### config.mk
export PLATFORM = ihp-sg13g2
export DESIGN_NAME = priority_arbiter_rr
export DESIGN_NICKNAME = d
export VERILOG_FILES = /design/src/rtl/arb_pkg.sv /design/src/rtl/prio_pick.sv /design/src/rtl/priority_arbiter_rr.sv
export SDC_FILE = /design/constraint.sdc
export NUM_CORES = 1
export LEC_CHECK = 0
export BUFFER_PORTS_ARGS = -buffer_cell sg13g2_buf_1
export CORE_AREA = 18 18 81 84
export DETAILED_ROUTE_END_ITERATION = 7
export DIE_AREA = 0 0 99 102
export PLACE_DENSITY = 0.52
export RECOVER_POWER = 100
export SETUP_SLACK_MARGIN = 0.05
export SLEW_MARGIN = 20
export SYNTH_ARGS = -nofsm -noshare
export SYNTH_HDL_FRONTEND = slang
export SYNTH_HIERARCHICAL = 1
export SYNTH_SLANG_ARGS = --single-unit
### constraint.sdc
create_clock -name clk -period 1.6 [get_ports clk]
set_clock_uncertainty 0.2 [all_clocks]
set_input_delay 0.32 -clock clk [delete_from_list [all_inputs] [get_ports clk]]
set_output_delay 0.32 -clock clk [all_outputs]
set_load 0.01 [all_outputs]
### src/rtl/arb_pkg.sv
// ============================================================================
// Module      : arb_pkg
// Description : Shared types and helpers for the round-robin priority arbiter.
// Revision    : 1.0 - initial release
// ============================================================================
`default_nettype none

package arb_pkg;

    typedef enum logic [0:0] {
        ARB_IDLE  = 1'b0,
        ARB_GRANT = 1'b1
    } arb_state_e;

    localparam logic MODE_FIXED = 1'b0;
    localparam logic MODE_RR    = 1'b1;

    // Index width that never collapses to zero bits.
    function automatic int clog2_min1(input int n);
        return (n <= 2) ? 1 : $clog2(n);
    endfunction

endpackage

`default_nettype wire

### src/rtl/prio_pick.sv
// ============================================================================
// Module      : prio_pick
// Description : Combinational highest-set-bit finder with a rotating start point.
// Revision    : 1.0 - initial release
// ============================================================================
`default_nettype none

module prio_pick
    import arb_pkg::*;
#(
    parameter int N    = 4,
    parameter int IDXW = clog2_min1(N)
) (
    input  logic [N-1:0]    req_i,
    input  logic [IDXW-1:0] start_i,
    output logic [IDXW-1:0] idx_o,
    output logic            found_o
);

    logic [N-1:0] w_rot;
    int           w_pos;
    int           w_sum;

    // Rotate so that start_i lands on bit N-1, take the highest set bit, then map back.
    always_comb begin
        w_rot = '0;
        w_pos = 0;
        w_sum = 0;
        for (int j = 0; j < N; j++) begin
            w_rot[j] = req_i[(j + int'(start_i) + 1) % N];
        end
        for (int j = 0; j < N; j++) begin
            if (w_rot[j]) begin
                w_pos = j;
            end
        end
        w_sum = w_pos + int'(start_i) + 1;
        if (w_sum >= N) begin
            w_sum = w_sum - N;
        end
        idx_o   = IDXW'(w_sum);
        found_o = |req_i;
    end

endmodule

`default_nettype wire

### src/rtl/priority_arbiter_rr.sv
// ============================================================================
// Module      : priority_arbiter_rr
// Description : Registered N-way arbiter, fixed or round-robin, valid/ready grant.
// Revision    : 1.0 - initial release
// ============================================================================
`default_nettype none

module priority_arbiter_rr
    import arb_pkg::*;
#(
    parameter int N    = 4,
    parameter int IDXW = clog2_min1(N)
) (
    input  logic            clk,
    input  logic            rst_n,
    input  logic [N-1:0]    req,
    input  logic            mode,
    input  logic            gnt_ready,
    output logic            gnt_valid,
    output logic [IDXW-1:0] gnt_idx,
    output logic [N-1:0]    gnt_onehot
);

    localparam logic [IDXW-1:0] C_TOP_IDX = IDXW'(N - 1);

    arb_state_e      state_q;
    arb_state_e      state_d;
    logic [IDXW-1:0] rr_ptr_q;
    logic [IDXW-1:0] rr_ptr_d;
    logic [IDXW-1:0] idx_q;
    logic [IDXW-1:0] idx_d;
    logic [N-1:0]    onehot_q;
    logic [N-1:0]    onehot_d;

    logic            w_accept;
    logic            w_arb;
    logic            w_found;
    logic [IDXW-1:0] w_start;
    logic [IDXW-1:0] w_pick_idx;

    assign w_accept = (state_q == ARB_GRANT) && gnt_ready;
    assign w_arb    = w_found && ((state_q == ARB_IDLE) || w_accept);

    // The pointer advances on a round-robin accept and the same-edge pick already uses it.
    always_comb begin
        rr_ptr_d = rr_ptr_q;
        if (w_accept && (mode == MODE_RR)) begin
            rr_ptr_d = (idx_q == '0) ? C_TOP_IDX : (idx_q - IDXW'(1));
        end
    end

    assign w_start = (mode == MODE_RR) ? rr_ptr_d : C_TOP_IDX;

    prio_pick #(
        .N    (N),
        .IDXW (IDXW)
    ) u_pick (
        .req_i   (req),
        .start_i (w_start),
        .idx_o   (w_pick_idx),
        .found_o (w_found)
    );

    always_ff @(posedge clk or negedge rst_n) begin
        if (!rst_n) begin
            state_q <= ARB_IDLE;
        end else begin
            state_q <= state_d;
        end
    end

    always_comb begin
        state_d = state_q;
        case (state_q)
            ARB_IDLE: begin
                if (w_found) begin
                    state_d = ARB_GRANT;
                end
            end
            ARB_GRANT: begin
                if (gnt_ready && !w_found) begin
                    state_d = ARB_IDLE;
                end
            end
            default: state_d = ARB_IDLE;
        endcase
    end

    always_comb begin
        idx_d    = idx_q;
        onehot_d = onehot_q;
        if (w_arb) begin
            idx_d    = w_pick_idx;
            onehot_d = N'(1) << w_pick_idx;
        end else if (w_accept) begin
            idx_d    = '0;
            onehot_d = '0;
        end
    end

    always_ff @(posedge clk or negedge rst_n) begin
        if (!rst_n) begin
            rr_ptr_q <= C_TOP_IDX;
            idx_q    <= '0;
            onehot_q <= '0;
        end else begin
            rr_ptr_q <= rr_ptr_d;
            idx_q    <= idx_d;
            onehot_q <= onehot_d;
        end
    end

    always_comb begin
        gnt_valid  = (state_q == ARB_GRANT);
        gnt_idx    = idx_q;
        gnt_onehot = onehot_q;
    end

endmodule

`default_nettype wire

==> results, run 1 <==
- The routed layout has 550 vias.
- Walking the worst path, the cells encountered are xor2_1 -> mux2_1 -> nand2_2 -> buf_1 -> o21ai_1 -> nand3_1 -> and2_2 -> a22oi_1 -> o21ai_1.
- The path class of the tightest hold or removal check is register to register.
- The max-fanout violation count is 0.
- Counting cells, the worst reg-to-reg path comes to 9.
- The leakage dissipation is 173 nW.
- The die covers 0.0101 sq mm.
- Setup repair after global routing could not meet its margin everywhere.
- The maximum number of pins on one net before global-route repair is 9.
- After synthesis the cells add up to 0.00105 sq mm.
- The final worst-path cycle share is 95.4%.
- Buffers placed on the I/O ports in this run total 14.
- For flop-to-flop paths, the worst setup slack is 0.07 ns.
- Excluding fillers, the count of instances in the completed layout stands at 97.
- The longest clock path from root to sink contains 2 buffers.
- The total negative setup slack is 0 ns.
- The synthesized instance count is 67.
- The share of Yosys cell area claimed by the top area cell type is 42.2%.
- Hold is met by 0.103 ns.
- In this run the critical register-to-register path is launched from gnt_idx[1].
- The delay of the slowest cell on the worst path is 0.20 ns.
- The endpoint of the worst register-to-register path is gnt_onehot[3].
- Buffers inserted during clock tree synthesis total 3.
- The final period demand of the worst path is 1.53 ns.
- The vertical extent of the die is 102 um.
- At the pin with the least slew margin, the transition time is 0.185 ns.
- The average instance area after synthesis is 15.6 sq um.
- The HPWL after detailed placement is 1670 um.
- The number of slew-limit violations in the final report is 0.
- At the later pin of the worst-skew pair, clock insertion delay measures 0.15 ns.
- The total of fill cells in the finished design is 286.
- The number of hold violations in the final report is 0.
- The number of levels the H-tree was split into is 1.
- The critical path arrival is 1.37 ns.
- The number of design-rule violations left by the first detailed-router iteration is 24.
- The number of remaining DRC errors is 0.
- The detailed router put a total of 1360 um of wire on Metal2.
- The run finished with clean final reports.
- The first detailed-routing pass took 2 iterations.
- When the netlist entered floorplanning its net count stood at 75.
- The via count of the first global-routing pass is 600.
- The number of nets in the layout is 106.
- For this block, the routed nets add up to 2170 um of wire.
- At the end of routability-driven placement, the weighted congestion stood at 0.477.
- The critical path is of the register to register type.
- The launching element of the worst setup path is gnt_idx[1].
- The routed design uses 0 um of Metal4 wire.
- The family with the most delay on the worst path is simple AND/OR/NAND/NOR gates.
- The layout-stage area growth over the synthesis result is 22.2%.
- The element type at the critical path end is a register.
- With fillers left out, the area of the finished cells amounts to 0.00128 sq mm.
- The largest area contributor in the netlist is dfrbpq_1.
- The yosys synthesis warning count is 4.
- After synthesis the netlist holds a flip-flop and latch count of 9.
- On the critical path, the stage with the largest delay is an instance of dfrbpq_2.
- The number of cells on the critical path is 9.
- The sort of element at the start of the critical path is a register.
- Including well taps, the total number of placed cells is 90.
- The register area share after synthesis is 42.2%.
- The via density per instance is 5.67.
- For this design, the CTS-stage hold fixing added 0 buffers.
- The row count is 17.
- Global routing used 3.22% of the available tracks across all layers.
- The number of unique standard cell types used by synthesis is 20.
- 15 I/O pins were placed.
- The number of antenna diodes in the final layout is 0.
- Setup violations remaining at the end of the flow were counted as 0.
- Once the floorplan was initialized, standard cells occupied 26.1% of the core.
- At the worst endpoint, the required time is 1.44 ns.
- The wire length of the first global-routing pass is 3620 um.
- The maximum fanout count along the critical path is 6.
- Max-cap violations in this run came to 0.
- The TritonCTS clock tree is done.
- Of the cells placed in the final design, the portion with a size suffix greater than 1 is 18.6%.
- The antenna violation net count after detailed routing is 0.
- The cell seen most often among critical-path stages is o21ai_1.
- The initial antenna violation count is 0.
- In this run the tightest slew margin relative to its limit is 92.6%.
- The power density relative to cell area is 578 mW/mm^2.
- The global-route congestion overflow total is 0.
- After detailed routing, the Metal3 layer carries 813 um of wire.
- Summing all placed instances gives a cell area of 0.00120 sq mm.
- Measured along the x axis, the die boundary spans 99 um.
- The capturing element of the worst setup path is gnt_onehot[3].
- Based on the critical path, the design can be clocked at up to 655 MHz.
- The mean routed wirelength per cell is 22.4 um.
- The number of buffers and inverters on the critical path is 1.
- For this floorplan the total number of well-tap instances is 0.
- The sink count of the clock tree is 9.
- The area of the placeable core is 0.00401 sq mm.
- The clock-pin slew of the registers on the worst-case setup and hold paths is 0.05 ns.
- The worst IR drop on VDD is 1.99 mV.
- Ranked by total cell area, the synthesized netlist is headed by dfrbpq_1, o21ai_1, mux2_1, buf_8, and2_1.
- Clock tree synthesis selected as its root buffer the cell buf_2.
tightest hold or removal path: cells and delay by family, from the launching register on:
kind | cells | cell delay [ns]
AO/OA/AOI/OAI | 1 | 0.04
flip-flops | 1 | 0.19
AND/OR/NAND/NOR | 1 | 0.05
synth_stat cells (all sizes together):
| cell type | n |
|---|---|
| o21ai | 12 |
| dfrbpq | 9 |
| nor2 | 6 |
| and2 | 5 |
| nand2 | 5 |
| nand3 | 5 |
| a22oi | 4 |
| mux2 | 4 |
| nor2b | 3 |
| a21oi | 2 |
| buf | 2 |
| inv | 2 |
| nand3b | 2 |
| nor3 | 1 |
| or2 | 1 |
| or3 | 1 |
| or4 | 1 |
| xnor2 | 1 |
| xor2 | 1 |
cells in the final DEF, fill, tap and decap left out, drive strengths merged:
master	Yosys	routed
a21oi	2	2
a22oi	4	4
and2	5	5
buf	2	31
dfrbpq	9	9
inv	2	3
mux2	4	4
nand2	5	5
nand3	5	5
nand3b	2	2
nor2	6	6
nor2b	3	3
nor3	1	1
o21ai	12	12
or2	1	1
or3	1	1
or4	1	1
xnor2	1	1
xor2	1	1
layout make-up:
| cell class | instances | area, sq um | share of cell area [%] |
|---|---|---|---|
| Multi-Input combinational cell | 54 | 575 | 45.0 |
| Clock buffer | 3 | 27.2 | 2.13 |
| Sequential cell | 9 | 445 | 34.8 |
| Clock inverter | 1 | 5.44 | 0.426 |
| Timing Repair Buffer | 28 | 214 | 16.8 |
| Inverter | 2 | 10.9 | 0.852 |
worst min path at each step:
| stage | start | to | slack, ns | depth (start not counted) |
|---|---|---|---|---|
| 6_report | gnt_onehot[2] | gnt_onehot[2] | 0.10 | 2 |
| 3_5_place_dp | gnt_onehot[1] | gnt_onehot[1] | 0.09 | 2 |
| 3_3_place_gp | gnt_onehot[2] | gnt_onehot[2] | 0.09 | 2 |
| 5_1_grt | gnt_onehot[1] | gnt_onehot[1] | 0.12 | 2 |
| 2_1_floorplan | rr_ptr_q[0] | rr_ptr_q[0] | 0.1 | 1 |
| 4_1_cts | gnt_onehot[1] | gnt_onehot[1] | 0.11 | 2 |
kinds of logic (layout without fill, tap and decap cells):
group / count (synthesis) / count (layout) / share of synthesized area [%]
simple gates: 30 / 30 / 26.2
xor+xnor: 2 / 2 / 2.78
compound gates: 18 / 18 / 16.3
buf+inv: 4 / 34 / 5.56
mux: 4 / 4 / 6.95
flops: 9 / 9 / 42.2
power by group:
group	switching (W)	total, W	internal [W]
sequential	0.0000209	0.000406	0.000385
clock	0.0000483	0.0000876	0.0000391
combinational	0.000126	0.000245	0.000119
metrics by stage:
stage	utilization, %	worst slack, ns	power [W]
floorplan	-	0.0433	0.000556
global placement	29.9	-0.0590	0.000626
global route	31.9	-0.0588	0.000786
CTS	31.0	0.0526	0.000726
detailed placement	29.9	-0.0985	0.000631
finish	31.9	0.0743	0.000738
layer usage:
layer / GRT usage [%] / part of all wire, % / vias to the layer above
Metal1: - / - / 304
Metal2: 9.59 / 63 / 246
Metal3: 3.90 / 37 / 0
Metal4: 0 / 0 / 0
Metal5: 0 / 0 / -
sequential cells by signal (all words and copies together) (netlist names):
signal      count
gnt_valid       1
gnt_idx         2
gnt_onehot      4
rr_ptr_q        2
timing repair:
| action | in CTS | in global routing |
|---|---|---|
| endpoints found under the hold margin | 0 | 0 |
| endpoints found under the setup margin | 5 | 6 |
| gates resized for setup | 0 | 7 |
| setup buffers | 1 | 2 |
| pin swaps | 1 | 5 |
(Power assumes the default switching activity.)
==> inputs of run 2 (changes only) <==
PLACE_DENSITY = 0.5   (was 0.52)
clock period = 1.55 ns   (was 1.6 ns; I/O delays follow)
==> results, run 2 (synthesized netlist as in run 1, its figures left out) <==
- The flow ran to the end, and the final reports show no timing, DRC or antenna violations.
- TritonCTS built the clock tree.
- The total Metal3 wirelength after detailed routing is 794 um.
- Wire segments on Metal4 add up to 10 um in the final route.
- The via count is 557.
- Using the TritonRoute via totals, the vias-per-cell ratio works out to 5.51.
- The flip-flop count of the largest register, all copies and words added is 4.
- 0 antenna diodes ended up in the layout.
- Measured along the x axis, the die boundary spans 99 um.
- The maximum number of pins on one net before global-route repair is 9.
- The cell family contributing the most delay on the critical path is simple AND/OR/NAND/NOR gates.
- The filler-free cell count of the finished design is 101.
- The final worst-path cycle share is 99.8%.
- The number of hold violations in the final report is 0.
- The first detailed-routing pass ran for 4 iterations.
- STA classifies the critical path endpoint as a register.
- Of all nets on the critical path, the largest fanout is 6.
- The die is 102 um tall.
- The source-to-sink clock delay at the later pin of the worst-skew pair is 0.15 ns.
- The final count of negative-setup-slack endpoints is 0.
- In this run the critical register-to-register path is captured at gnt_onehot[3].
- The most frequent standard cell in the layout excluding fill and tap cells is buf_1.
- STA classifies the critical path startpoint as a register.
- Measured against its own limit, the worst slew margin works out to 93.7%.
- Including well taps, the total number of placed cells is 92.
- The initial antenna violation count was 0.
- The slack of the critical path is 0.00312 ns.
- The sink count of the clock tree is 9.
- The worst hold path begins at gnt_onehot[2].
- The final period demand of the worst path is 1.55 ns.
- In this run the number of H-tree levels came out at 1.
- The maximum number of buffers from clock root to sink is 2.
- The depth of the worst register-to-register path is 10.
- The die covers 0.0101 sq mm.
- Dividing total power by cell area gives a power density of 587 mW/mm^2.
- Counting instances, the worst hold path has a depth of 2.
- In this design, the stage delay of the slowest critical-path cell is 0.20 ns.
- The number of design-rule violations left by the first detailed-router iteration is 33.
- Summed over all layers, the routed wires come to 2010 um.
- Setup repair after global routing could not meet its margin everywhere.
- For this run, the top clock speed supported by timing is 646 MHz.
- The number of hold buffers added after CTS was 0.
- The worst setup path is of the register to register kind.
- The number of tap instances is 0.
- Traced cell by cell, the critical path runs through xor2_1 -> mux2_1 -> nand2_2 -> buf_1 -> xnor2_1 -> or3_1 -> nand3_1 -> and2_2 -> a22oi_1 -> o21ai_1.
- The number of slew-limit violations in the final report is 0.
- The number of maximum-capacitance violations is 0.
- The critical path arrival is 1.37 ns.
- The number of buffers and inverters on the critical path is 1.
- The worst hold path belongs to the class register to register.
- Summed over all failing endpoints, the final setup total negative slack is 0 ns.
- The power consumption is 0.000762 W.
- The via count of the first global-routing pass is 587.
- In this run the static leakage power is 171 nW.
- In the routed design, unresolved DRC markers number 0.
- The row count is 17.
- VDD sags by at most 1.57 mV.
- The number of nets in the layout is 110.
- CTS placed an instance of buf_2 at the clock tree root.
- For this run the aggregate overflow at the end of global routing stands at 0.
- Dividing the detail-routed wire length by the instance count gives 19.9 um.
- The final weighted congestion in routability-driven placement is 0.476.
- The max-fanout violation count is 0.
- The worst path required time is 1.38 ns.
- The destination of the worst hold path is gnt_onehot[2].
- The global router's overall resource usage is 3.02%.
- The starting utilization of the core area is 26.1%.
- The total I/O pin count is 15.
- The startpoint of the worst register-to-register path is gnt_idx[0].
- The wire length of the first global-routing pass is 3400 um.
- The share of cells above drive strength 1 is 15.8%.
- The count of buffers from port buffering is 14.
- The worst hold margin is 0.104 ns.
- The slowest stage cell on the critical path is dfrbpq_2.
- The clock-pin slew of the registers on the worst-case setup and hold paths is 0.05 ns.
- The detailed router put a total of 1210 um of wire on Metal2.
- Leaving out fill and tap cells, the most frequent cells in the layout are buf_1, o21ai_1, dfrbpq_1.
- The number of buffers created by CTS is 3.
- For the pin with the worst max-slew slack, the measured transition is 0.157 ns.
- The detail route stage leaves a number of antenna-violating nets equal to 0.
- The region available for standard cell placement spans 0.00401 sq mm.
- The worst-case setup slack after placement is -0.123 ns.
- Detailed placement ended at an HPWL of 1660 um.
- Across all register-to-register paths, the minimum setup slack is 0.003 ns.
- The layout-stage area growth over the synthesis result is 24.1%.
## run 2: cell types whose count changed in the layout (fill, tap and decap cells not counted)
cell     previous run  this run
nor3_2              0         1
a21oi_2             2         1
buf_1              25        30
nor2_2              1         0
buf_4               1         0
a21oi_1             0         1
nor3_1              1         0
nor2_1              5         6
## run 2: cell type report
class / instances / area (sq um)
clock buffer: 3 / 27.2
multi-input combinational: 54 / 573
sequential: 9 / 445
inverter: 2 / 10.9
timing repair buffer: 32 / 236
clock inverter: 1 / 5.44
fill: 293 / 2710
## run 2: worst max-delay path by stage
stage          startpoint             to  slack, ns  cells after the start
6_report       gnt_idx[0]  gnt_onehot[3]      0.003                     10
5_1_grt        gnt_idx[1]  gnt_onehot[3]      -0.14                      9
4_1_cts        gnt_idx[1]  gnt_onehot[2]       0.04                     10
3_5_place_dp    gnt_ready  gnt_onehot[1]      -0.12                     12
3_3_place_gp    gnt_ready  gnt_onehot[1]      -0.09                     12
2_1_floorplan   gnt_ready     gnt_idx[0]      0.003                     10
## run 2: timing repair
item                       CTS  global route
pin swaps                    2             5
setup buffers                2             3
resized for setup            4             2
setup endpoints to repair    6             6
## run 2: tightest hold or removal path: cells and delay by family, from the launching register on
kind	cells	cell delay (ns)
AOI/OAI and AO/OA	1	0.04
DFF	1	0.19
and+or+nand+nor	1	0.04
## run 2: routing by layer
metal	vias to the layer above	global-route usage (%)	part of all wire (%)
Metal1	316	-	-
Metal2	235	8.65	60
Metal5	-	0	0
Metal3	6	3.94	40
Metal4	0	0	0.50
## run 2: through the flow
step	cell area, sq um	util, %
2_1_floorplan	1090	-
3_3_place_gp	1210	30.2
3_5_place_dp	1210	30.2
4_1_cts	1270	31.7
5_1_grt	1300	32.4
6_report	1300	32.4
## run 2: power by group
group	switching, W	internal, W	total [W]
sequential	0.0000215	0.000398	0.000419
combinational	0.000129	0.000126	0.000255
clock	0.0000476	0.0000403	0.0000880
total	0.000198	0.000564	0.000762
==> inputs of run 3 (changes only) <==
CORE_AREA = 20 20 83 86   (was 18 18 81 84)
DIE_AREA = 0 0 103 106   (was 0 0 99 102)
==> results, run 3 (synthesized netlist as in run 1, its figures left out) <==
- Power spread over the standard cell area amounts to 590 mW/mm^2.
- After routing, the total negative slack on setup checks comes to 0 ns.
- The top cell types in the final layout, fill and taps aside, are buf_1, o21ai_1, buf_2, dfrbpq_1, nand3_1.
- The tree is rooted in a buf_2.
- The routed length on Metal2 is 1200 um.
- The worst-case setup slack after placement is -0.117 ns.
- The instance area after placement is 0.00121 sq mm.
- The type of the tightest min-delay check is register to register.
- The placed wire-length estimate is 1680 um.
- The highest metal layer carrying signal wires in the routed design is Metal4.
- The layout-stage area growth over the synthesis result is 24.5%.
- The share of cells above drive strength 1 is 18.8%.
- Once routing completed, OpenROAD measured the worst setup slack at 0.0220 ns.
- Counting along the longest clock path gives a buffer depth of 2.
- The horizontal die dimension is 103 um.
- Leaving out fill and tap cells, the most frequent cell in the layout is buf_1.
- The maximum fanout count along the critical path is 5.
- The flow inserted 0 tap cells.
- The global-route congestion overflow total is 0.
- The number of buffers created by CTS is 3.
- The sort of element at the start of the critical path is a register.
- The area enclosed by the die boundary is 0.0109 sq mm.
- The number of slew-limit violations in the final report is 0.
- The total I/O pin count is 15.
- The analysis attributes to cell leakage a power of 157 nW.
- The final period demand of the worst path is 1.53 ns.
- Setup repair after global routing could not meet its margin everywhere.
- Wire segments on Metal3 add up to 840 um in the final route.
- The core region is 0.00377 sq mm.
- The maximum number of pins on one net before global-route repair is 9.
- 0 antenna diodes ended up in the layout.
- The worst IR drop on VDD is 1.50 mV.
- In this run the remaining antenna-violating nets after routing total 0.
- The first global-routing pass estimated 3170 um of wire.
- In the routed design, unresolved DRC markers number 0.
- The setup path with the least slack is of type register to register.
- The number of detailed-routing iterations run before antenna repair is 2.
- The signal on the critical path passes through xor2_1 -> mux2_1 -> nand2_2 -> buf_2 -> xnor2_1 -> or3_1 -> nand3_1 -> and2_2 -> a22oi_1 -> o21ai_1.
- Timing would allow up to 654 MHz.
- The via count is 542.
- The routed design uses 8 um of Metal4 wire.
- Setup violations remaining at the end of the flow were counted as 0.
- Clock-pin slew was measured on the worst setup and hold paths at 0.05 ns.
- In this design, the stage delay of the slowest critical-path cell is 0.19 ns.
- The final weighted congestion in routability-driven placement is 0.502.
- Global routing used 2.61% of the available tracks across all layers.
- The via count of the first global-routing pass came to 555.
- The cell area after layout is 0.00130 sq mm.
- The number of buffers inserted by hold repair at cts is 0.
- The number of design-rule violations left by the first detailed-router iteration is 40.
- CTS built an H-tree with a depth of 1.
- The worst setup path is captured at a register.
- The total of fill cells in the finished design is 270.
- The initial antenna violation count is 0.
- The flow ran to the end, and the final reports show no timing, DRC or antenna violations.
- The starting utilization of the core area is 27.7%.
- The TritonCTS clock tree is done.
- In this run the tightest slew margin relative to its limit is 93.7%.
- The source-to-sink clock delay at the later pin of the worst-skew pair is 0.15 ns.
- For this design, the sink count on the clock tree is 9.
- Buffers placed on the I/O ports in this run total 14.
- Dividing the detail-routed via count by the number of cells gives 5.37.
- For the pin with the worst max-slew slack, the measured transition is 0.159 ns.
- The mean routed wirelength per cell is 20.3 um.
- Data on the critical path is required at its endpoint by 1.38 ns.
- The vertical extent of the die is 106 um.
- Across all register-to-register paths, the minimum setup slack is 0.02 ns.
- The tool flagged a number of max-cap violations equal to 0.
- The register with the most flip-flops in the layout has 4 of them.
- The row count is 16.
- The routed design has 2050 um of wire.
- The worst path uses 98.6% of the clock period.
- The max-fanout violation count was 0.
- The slowest stage cell on the critical path is dfrbpq_1.
- The number of hold violations in the final report was 0.
- At the end of the flow, the number of nets in the layout was 110.
- The critical path arrival is 1.36 ns.
==> run 3: cell types whose count changed in the layout (fill, tap and decap cells not counted) <==
cell,change
nor2_2,+2
nor3_2,-1
dfrbpq_2,-1
buf_1,-3
nor3_1,+1
buf_2,+3
nor2_1,-2
dfrbpq_1,+1
==> run 3: area by class of cell <==
type | count | area, sq um | share of cell area, %
Clock buffer | 3 | 27.2 | 2.09
Clock inverter | 1 | 5.44 | 0.418
Inverter | 2 | 10.9 | 0.837
Multi-Input combinational cell | 54 | 573 | 44.1
Sequential cell | 9 | 443 | 34.0
Timing Repair Buffer | 32 | 241 | 18.5
==> run 3: worst paths after layout <==
check / from / end / cells past startpoint
min reg2reg: gnt_onehot[1] / gnt_onehot[1] / 2
min in group asynchronous: rst_n / gnt_onehot[2] / 1
max: gnt_idx[0] / gnt_onehot[3] / 10
max reg2reg: gnt_idx[0] / gnt_onehot[3] / 10
min: gnt_onehot[1] / gnt_onehot[1] / 2
max in group asynchronous: rst_n / gnt_idx[1] / 2
==> run 3: critical path, delay by kind of cell (launching register included) <==
kind / cells / cell delay, ns
and+or+nand+nor: 4 / 0.41
AOI/OAI and AO/OA: 2 / 0.14
DFF: 1 / 0.19
xor gates and xnor gates: 2 / 0.22
buffers and inverters: 1 / 0.10
muxes: 1 / 0.14
==> run 3: metrics by stage <==
stage | power, W | hold slack [ns] | utilization, % | std cells
after floorplan | 0.000574 | 0.0992 | - | 67
after global placement | 0.000655 | 0.0880 | 32.2 | 92
after detailed placement | 0.000657 | 0.0895 | 32.2 | 92
after CTS | 0.000758 | 0.110 | 33.6 | 98
after global routing | 0.000813 | 0.121 | 34.5 | 101
final | 0.000767 | 0.105 | 34.5 | 101
==> run 3: what timing repair did <==
action / CTS / global route
resized for setup: 2 / 5
setup endpoints to repair: 4 / 6
pin swaps: 1 / 3
setup buffers: 2 / 3
cloned: 0 / 0
==> run 3: power by group <==
part | switching [W] | internal, W
sequential | 0.0000199 | 0.000395
combinational | 0.000132 | 0.000133
clock | 0.0000470 | 0.0000403
==> run 3: metal layers <==
layer,global-route usage [%],vias up
Metal3,3.72,3
Metal1,-,312
Metal4,0,0
Metal2,7.26,227
Metal5,0,-
